File: src/rtl/fetch_memory_interface.sv
// Fetch-side memory bridge: turns a one-cycle fetch strobe into a valid/ready
// read against variable-latency instruction memory and registers the result.
module fetch_memory_interface #(
  parameter int                    DATA_WIDTH     = 32,
  parameter int                    TIMEOUT_CYCLES = 64,
  parameter logic [DATA_WIDTH-1:0] NOP_WORD       = 32'h00000013
) (
  input  logic                  clk,
  input  logic                  reset,
  input  logic [DATA_WIDTH-1:0] pc_in,
  input  logic                  fetch_req,
  input  logic                  flush,
  output logic [DATA_WIDTH-1:0] mem_addr,
  output logic                  mem_req_valid,
  input  logic                  mem_req_ready,
  input  logic                  mem_rsp_valid,
  input  logic [DATA_WIDTH-1:0] mem_rsp_data,
  output logic [DATA_WIDTH-1:0] data_out,
  output logic                  data_valid,
  output logic                  busy,
  output logic                  error
);

  localparam logic [1:0] IDLE    = 2'd0;
  localparam logic [1:0] REQUEST = 2'd1;
  localparam logic [1:0] WAIT    = 2'd2;
  localparam logic [1:0] DRAIN   = 2'd3;

  localparam logic [15:0] CNT_LAST = 16'(TIMEOUT_CYCLES - 1);

  logic [1:0]            state_q, state_d;
  logic [DATA_WIDTH-1:0] addr_q, addr_d;
  logic                  rv_q, rv_d;
  logic [DATA_WIDTH-1:0] data_q, data_d;
  logic                  dv_q, dv_d;
  logic                  err_q, err_d;
  logic [15:0]           cnt_q, cnt_d;
  logic                  timeout;

  assign timeout = (cnt_q == CNT_LAST);

  always_comb begin
    state_d = state_q;
    addr_d  = addr_q;
    rv_d    = rv_q;
    data_d  = data_q;
    dv_d    = 1'b0;
    err_d   = err_q;
    // Saturating count; only meaningful while a transaction is in flight.
    cnt_d   = (cnt_q == 16'hFFFF) ? cnt_q : cnt_q + 16'd1;
    case (state_q)
      IDLE: begin
        cnt_d = cnt_q;
        if (fetch_req) begin
          if (pc_in[1:0] != 2'b00) begin
            err_d  = 1'b1;
            data_d = NOP_WORD;
            dv_d   = 1'b1;
          end else begin
            addr_d  = pc_in;
            rv_d    = 1'b1;
            err_d   = 1'b0;
            cnt_d   = '0;
            state_d = REQUEST;
          end
        end
      end
      REQUEST: begin
        if (flush) begin
          rv_d    = 1'b0;
          state_d = IDLE;
        end else if (timeout) begin
          rv_d    = 1'b0;
          err_d   = 1'b1;
          data_d  = NOP_WORD;
          dv_d    = 1'b1;
          state_d = IDLE;
        end else if (mem_req_ready) begin
          rv_d    = 1'b0;
          state_d = WAIT;
        end
      end
      WAIT: begin
        if (flush) begin
          // A response racing the flush is simply dropped.
          state_d = mem_rsp_valid ? IDLE : DRAIN;
        end else if (mem_rsp_valid) begin
          data_d  = mem_rsp_data;
          dv_d    = 1'b1;
          state_d = IDLE;
        end else if (timeout) begin
          err_d   = 1'b1;
          data_d  = NOP_WORD;
          dv_d    = 1'b1;
          state_d = IDLE;
        end
      end
      default: begin
        // DRAIN: the flushed transaction's response is swallowed; a timeout
        // here flags the error but the core already moved on, so no data pulse.
        if (mem_rsp_valid) begin
          state_d = IDLE;
        end else if (timeout) begin
          err_d   = 1'b1;
          state_d = IDLE;
        end
      end
    endcase
  end

  always_ff @(posedge clk) begin
    if (reset) begin
      state_q <= IDLE;
      addr_q  <= '0;
      rv_q    <= 1'b0;
      data_q  <= NOP_WORD;
      dv_q    <= 1'b0;
      err_q   <= 1'b0;
      cnt_q   <= '0;
    end else begin
      state_q <= state_d;
      addr_q  <= addr_d;
      rv_q    <= rv_d;
      data_q  <= data_d;
      dv_q    <= dv_d;
      err_q   <= err_d;
      cnt_q   <= cnt_d;
    end
  end

  assign mem_addr      = addr_q;
  assign mem_req_valid = rv_q;
  assign data_out      = data_q;
  assign data_valid    = dv_q;
  assign error         = err_q;
  assign busy          = (state_q != IDLE);

endmodule

File: config.mk
export PLATFORM = ihp-sg13g2
export DESIGN_NAME = fetch_memory_interface
export DESIGN_NICKNAME = d
export VERILOG_FILES = /design/src/rtl/fetch_memory_interface.sv
export SDC_FILE = /design/constraint.sdc
export NUM_CORES = 1
export LEC_CHECK = 0
export BUFFER_PORTS_ARGS = -buffer_cell sg13g2_buf_2
export CORE_MARGIN = 20
export CORE_UTILIZATION = 53
export DETAILED_ROUTE_END_ITERATION = 7
export PLACE_DENSITY_LB_ADDON = 0.15
export SYNTH_ARGS = -nofsm -noshare
export SYNTH_HDL_FRONTEND = slang
export SYNTH_SLANG_ARGS = --single-unit
File: constraint.sdc
create_clock -name clk -period 1.6 [get_ports clk]
set_input_delay 0.08 -clock clk [delete_from_list [all_inputs] [get_ports clk]]
set_output_delay 0.08 -clock clk [all_outputs]
set_load 0.05 [all_outputs]
==> run summary, run 1 <==
Clock Skew = 3.65 ps
Placement row count = 31
WL/cell = 23.4 microns
Switching share of power = 17.0%
Failing checks = fanout limit
I/O Pins = 138
Synth area leaders = dfrbpq_1 54%, nand2_1 7.5%, a21oi_1 6.2%
Crit-path max cell delay = 270 ps
Synth Instances = 484
Final Cycle Share = 92.5%
Register area = 0.00416 sq mm
I/O Buffers = 137
Worst slew pin tran = 322 ps
Grt total ovfl = 0
Sequential area share after synthesis = 54.3%
Static Leak = 0.268 uW
Status = finished, violations left
Filler cells = 584
Slowest cell on crit path = nor4_2
DR iter-0 viols = 280
Clk sinks = 85
Initial Util = 54.5%
Post-synth top cells = 85 x dfrbpq_1, 79 x nand2_1, 52 x a21oi_1
Minimum clock period after layout = 1480 ps
Via count = 4,372
Combinational share of power = 8.5%
DP HPWL = 13.5 mm
P_sw = 789 uW
CTS tree = built
Final worst slack = 120 ps
Fraction of layout cells with a size suffix above 1 = 20.3%
Cell taking the most area after synthesis = dfrbpq_1
R2R setup slack = 120 ps
Routed WL = 18.9 mm
Final number of setup-violating endpoints = 0
Top-count cell post-synth = dfrbpq_1
Initial antenna violation count = 0
Area of the multi-input gates = 0.00300 sq mm
Vias in the first global route = 4,378
Post-Syn Area = 0.00767 sq mm
HP Class = input port to flip-flop
H-tree depth = 4
Ys Warns = 1
Peak supply drop = 10,400 uV
Pint = 3850 uW
Syn avg cell area = 15.8 sq um
DIE AREA = 0.0257 sq mm
Final slew viol count = 0
ANT cells = 0
Detail Route Antenna Nets = 0
Req. time, crit path = 1810 ps
Root Buffer = buf_4
Clock share of power = 28.8%
Worst EP arrival = 1690 ps
Worst-path cell chain = nand3_1 -> nor4_2 -> nand2_2 -> a22oi_1 -> buf_1 -> o21ai_1
Die width = 160 microns
Top_reg_cell synth = dfrbpq_1
#FFs+latches synth = 85
FMAX = 676 MHz
Total GRT Usage = 10.0%
Setup TNS = 0 ps
Chip height = 160 microns
Worst setup EP type = flip-flop
Worst skew pair latency = 340 ps
Sequential Power Share = 62.8%
RSZ-0062 raised after global routing = false
Max Cap Viol = 0
CP max FO = 8
Total CTS buffers = 17
Core Footprint = 0.0141 sq mm
Final Hold Viols = 0
Final Net Count = 870
Worst Setup Path Type = flip-flop to flip-flop
Place WS = 120 ps
DR pass1 iterations = 5
N_taps = 0
Vias per cell = 5.40
Max-fanout violation count = 1
Relative slew slack = 87.2%
Share of the synthesized area in the top cell type = 54.3%
DRC viols = 0
GPL Wtd Cong = 0.575
First-pass GRT wire length = 29.5 mm
Post-synth cell types = 31
Largest net degree at the start of global routing = 17
Startpoint class of the critical path = flip-flop
Synth-to-Final Area Change = 44.1%
Max Root-Sink Buffers = 2
Pwr Density = 420 mW/mm^2
Worst-path clk slew = 40 ps
## cells by family (layout without fill, tap and decap cells)
group | after synthesis | after routing | share of synthesized area, %
DFF | 85 | 85 | 54.3
muxes | 1 | 1 | 0.237
xor gates and xnor gates | 5 | 5 | 0.947
and+or+nand+nor | 180 | 180 | 20.0
buffers and inverters | 71 | 312 | 6.48
AOI/OAI and AO/OA | 141 | 141 | 17.9
other | 1 | 85 | 0.0947
## final cells by class
type / count / share of cell area (%)
clock inverter: 11 / 0.542
clock buffer: 17 / 3.55
sequential: 85 / 37.7
inverter: 39 / 1.94
timing repair buffer: 245 / 23.5
multi-input combinational: 327 / 27.2
tie: 85 / 5.58
## registers in the layout, indices dropped and copies added, names as in the netlist
signal / flops
state_q: 2
error: 1
cnt_q: 16
data_valid: 1
mem_addr: 32
data_out: 32
mem_req_valid: 1
## per-stage QoR
| step | cell area, sq um | std cells | util [%] | hold slack, ps | total power (uW) |
|---|---|---|---|---|---|
| 2_1_floorplan | 8280 | 568 | - | 176 | 3110 |
| 3_3_place_gp | 9580 | 718 | 68.2 | 242 | 3230 |
| 6_report | 11100 | 809 | 78.6 | 34.5 | 4640 |
| 5_1_grt | 11100 | 809 | 78.6 | 27.5 | 4770 |
| 4_1_cts | 11000 | 807 | 78.5 | 18.3 | 4650 |
| 3_5_place_dp | 9580 | 718 | 68.2 | 246 | 3240 |
## worst paths after layout
path                    from            to  cells after the start
max reg2reg         cnt_q[2]  data_out[26]                      6
max                 cnt_q[2]  data_out[26]                      6
min          mem_rsp_data[1]   data_out[1]                      4
min reg2reg      mem_addr[0]   mem_addr[0]                      1
## power groups by stage
stage / Clock (uW) / Sequential [uW] / Combinational (uW)
finish: 1330 / 2920 / 393
global route: 1430 / 2920 / 424
CTS: 1360 / 2910 / 381
detailed placement: 0 / 2950 / 290
global placement: 0 / 2950 / 284
floorplan: 0 / 2990 / 124
## placed cells by master, fill, tap and decap left out, types with 32 or more instances in the layout
cell type,n
a21oi_1,52
a22oi_1,32
buf_1,41
buf_2,141
dfrbpq_1,85
dlygate4sd3_1,61
inv_1,49
nand2_1,79
o21ai_1,48
tiehi,85
## critical path, delay by kind of cell (launching register included)
family | cells | cell delay (ps)
compound gates | 2 | 330
buf+inv | 1 | 230
flops | 1 | 210
simple gates | 3 | 570
## per-layer routing
layer	share of wire, %	track usage, %	routed length, microns	vias to the layer above
Metal2	54	26.9	10300	1964
Metal4	3.7	0.176	707	4
Metal3	42	14.5	7850	124
Metal5	0.26	0	50	-
Metal1	-	-	-	2280
## timing repair
| action | in CTS | in global routing |
|---|---|---|
| setup buffers | 0 | 2 |
| endpoints found under the setup margin | 0 | 4 |
| hold buffers | 61 | 0 |
| resized for setup | 0 | 1 |
| endpoints found under the hold margin | 61 | 0 |
Note: power is estimated with default switching activity, not from simulation.
==> run 2: changes to the inputs <==
Settings changed: CORE_UTILIZATION 53 to 47.
Clock period 1.6 ns to 1.2 ns, I/O delays scaled along.
==> run 2 against run 1 <==
The flow finishes with violations (fanout limit, setup timing). Highest routed layer unchanged. Core utilization is 4.1 points lower. Maximum frequency is 16% higher. Final cell count up 5.8%. First-iteration DRC count shrank 8.6%.
==> run summary, run 2 (same netlist as run 1, synthesis figures left out) <==
Worst skew pair latency = 330 ps (about the same)
Dpl cell area = 0.00995 sq mm (+3.8%)
Failing checks = fanout limit, setup timing
DRC viols = 0 (unchanged)
Final slew viol count = 0 (unchanged)
WL/cell = 22.5 microns (-3.7%)
Grt total ovfl = 0 (unchanged)
Filler cells = 713 (+22%)
Final instance area = 0.0118 sq mm (+6.9%)
Clk sinks = 85 (unchanged)
Pwr Density = 531 mW/mm^2 (+26%)
Via count = 4,523 (+3.5%)
Final Net Count = 917 (+5.4%)
Worst EP arrival = 1480 ps (-210 ps)
Total CTS buffers = 17 (unchanged)
Most common cell after layout, fill and taps aside = buf_2
CP max FO = 7 (-1)
Startpoint class of the critical path = flip-flop
Fraction of layout cells with a size suffix above 1 = 24.8% (+4.5 points)
Die width = 168 microns (+4.6%)
Worst Setup Path Type = flip-flop to flip-flop
I/O Pins = 138 (unchanged)
DP HPWL = 14.0 mm (+3.2%)
Crit-path max cell delay = 220 ps (-50 ps)
Slowest cell on crit path = or4_1
Worst setup path start = cnt_q[1]
HP Class = input port to flip-flop
Initial Util = 48.3% (-6.2 points)
I/O Buffers = 137 (unchanged)
DIE AREA = 0.0281 sq mm (+9.5%)
Max Cap Viol = 0 (unchanged)
Most frequent cells in the layout = 153 x buf_2, 85 x tiehi, 80 x dfrbpq_1
Req. time, crit path = 1400 ps (-410 ps)
Max Root-Sink Buffers = 2 (unchanged)
R2R Path Start = cnt_q[1]
Most used cell, CP = nand3_1
Clock Skew = 3.79 ps (+0.138 ps)
Peak supply drop = 46,700 uV (+350%)
Largest net degree at the start of global routing = 17 (unchanged)
GPL Wtd Cong = 0.537 (-6.6%)
Hold slack = 33.3 ps (-1.19 ps)
Detail Route Antenna Nets = 0 (unchanged)
GRT busiest layer = Metal2
Status = finished, violations left
CTS tree = built
N_taps = 0 (unchanged)
Root Buffer = buf_4
Worst slew pin tran = 232 ps (-89.7 ps)
Total GRT Usage = 9.12% (-0.88 points)
Final Hold Viols = 0 (unchanged)
FMAX = 785 MHz (+16%)
Vias in the first global route = 4,509 (+3.0%)
DR iter-0 viols = 256 (-8.6%)
Max-fanout violation count = 1 (unchanged)
Metal4 Use GR = 0.388% (+0.21 points)
Placement row count = 33 (+6.5%)
Relative slew slack = 90.7% (+3.6 points)
Minimum clock period after layout = 1270 ps (-205 ps)
RSZ-0062 raised after global routing = true
DR pass1 iterations = 4 (-1)
Final number of setup-violating endpoints = 38 (+38)
Chip height = 168 microns (+4.6%)
Metal2 usage = 25.6% (-1.3 points)
Final worst slack = -74.3 ps (-195 ps)
Static Leak = 0.343 uW (+28%)
Worst-path clk slew = 40 ps (about the same)
Core Footprint = 0.0159 sq mm (+13%)
Routed WL = 19.3 mm (+1.9%)
Initial antenna violation count = 0 (unchanged)
Final Cycle Share = 106% (+14 points)
Hold Crit Start = mem_rsp_valid
ANT cells = 0 (unchanged)
Vias per cell = 5.28 (-2.2%)
Synth-to-Final Area Change = 54.1%
H-tree depth = 4 (unchanged)
Worst-path cell chain = nand3_1 -> buf_4 -> buf_1 -> or4_1 -> o21ai_1 -> buf_2 -> nand3_1 -> a21oi_1
Worst setup EP type = flip-flop
GR Layer Usage Metal3 = 12.2% (-2.2 points)
First-pass GRT wire length = 29.4 mm (-0.29%)
[run 2: changes by cell type in the layout (fill, tap and decap cells not counted), moves of 3 or more]
cell / previous run / this run
dfrbpq_1: 85 / 80
buf_8: 16 / 30
nor4_2: 1 / 4
dlygate4sd3_1: 61 / 64
buf_4: 3 / 7
dfrbpq_2: 0 / 5
a21oi_1: 52 / 48
a21oi_2: 0 / 4
buf_2: 141 / 153
buf_1: 41 / 54
nor4_1: 5 / 2
[run 2: what timing repair did]
item                                    CTS  global route
setup buffers                             8             9
endpoints found under the setup margin   44            62
hold buffers                             64             0
gates resized for setup                  11            27
endpoints found under the hold margin    65             0
pin swaps                                26            37
[run 2: per-layer routing]
metal   wire length, microns  up-vias  share of wire, %
Metal5                     9        -             0.047
Metal4                   934        2               4.8
Metal3                  7280      151                38
Metal2                 11000     1999                57
Metal1                     -     2371                 -
[run 2: area by class of cell]
type	instances	area, sq um	share of cell area, %
timing repair buffer	292	3290	27.8
clock buffer	17	392	3.32
sequential	85	4170	35.3
multi-input combinational	327	3080	26.0
inverter	39	214	1.81
clock inverter	11	59.9	0.507
tie	85	617	5.22
[run 2: final timing paths]
check	endpoint	slack [ps]	cells past startpoint
max	cnt_q[3]	-70	8
min	state_q[1]	30	4
min reg2reg	mem_addr[1]	270	1
max reg2reg	cnt_q[3]	-70	8
[run 2: worst max-delay path: cells and delay by family (launching register included)]
family	cells	cell delay (ps)
AOI/OAI and AO/OA	2	240
buffers and inverters	3	340
DFF	1	190
and+or+nand+nor	3	390
[run 2: power by group]
| part | internal (uW) | switching [uW] |
|---|---|---|
| logic | 304 | 305 |
| registers | 3870 | 13.7 |
| clock network | 1030 | 748 |
| total | 5210 | 1070 |
[run 2: per-stage QoR]
step                      setup TNS, ps  setup slack [ps]  total power (uW)  utilization [%]  std cells
after floorplan                    -290             -25.6              4160                -        568
after global placement             -191             -16.2              4350             62.7        746
after detailed placement           -598             -45.4              4350             62.7        747
after CTS                          -633             -41.5              6280             73.0        847
after global routing              -5080              -174              6460             74.5        856
final                              -932             -74.3              6280             74.5        856
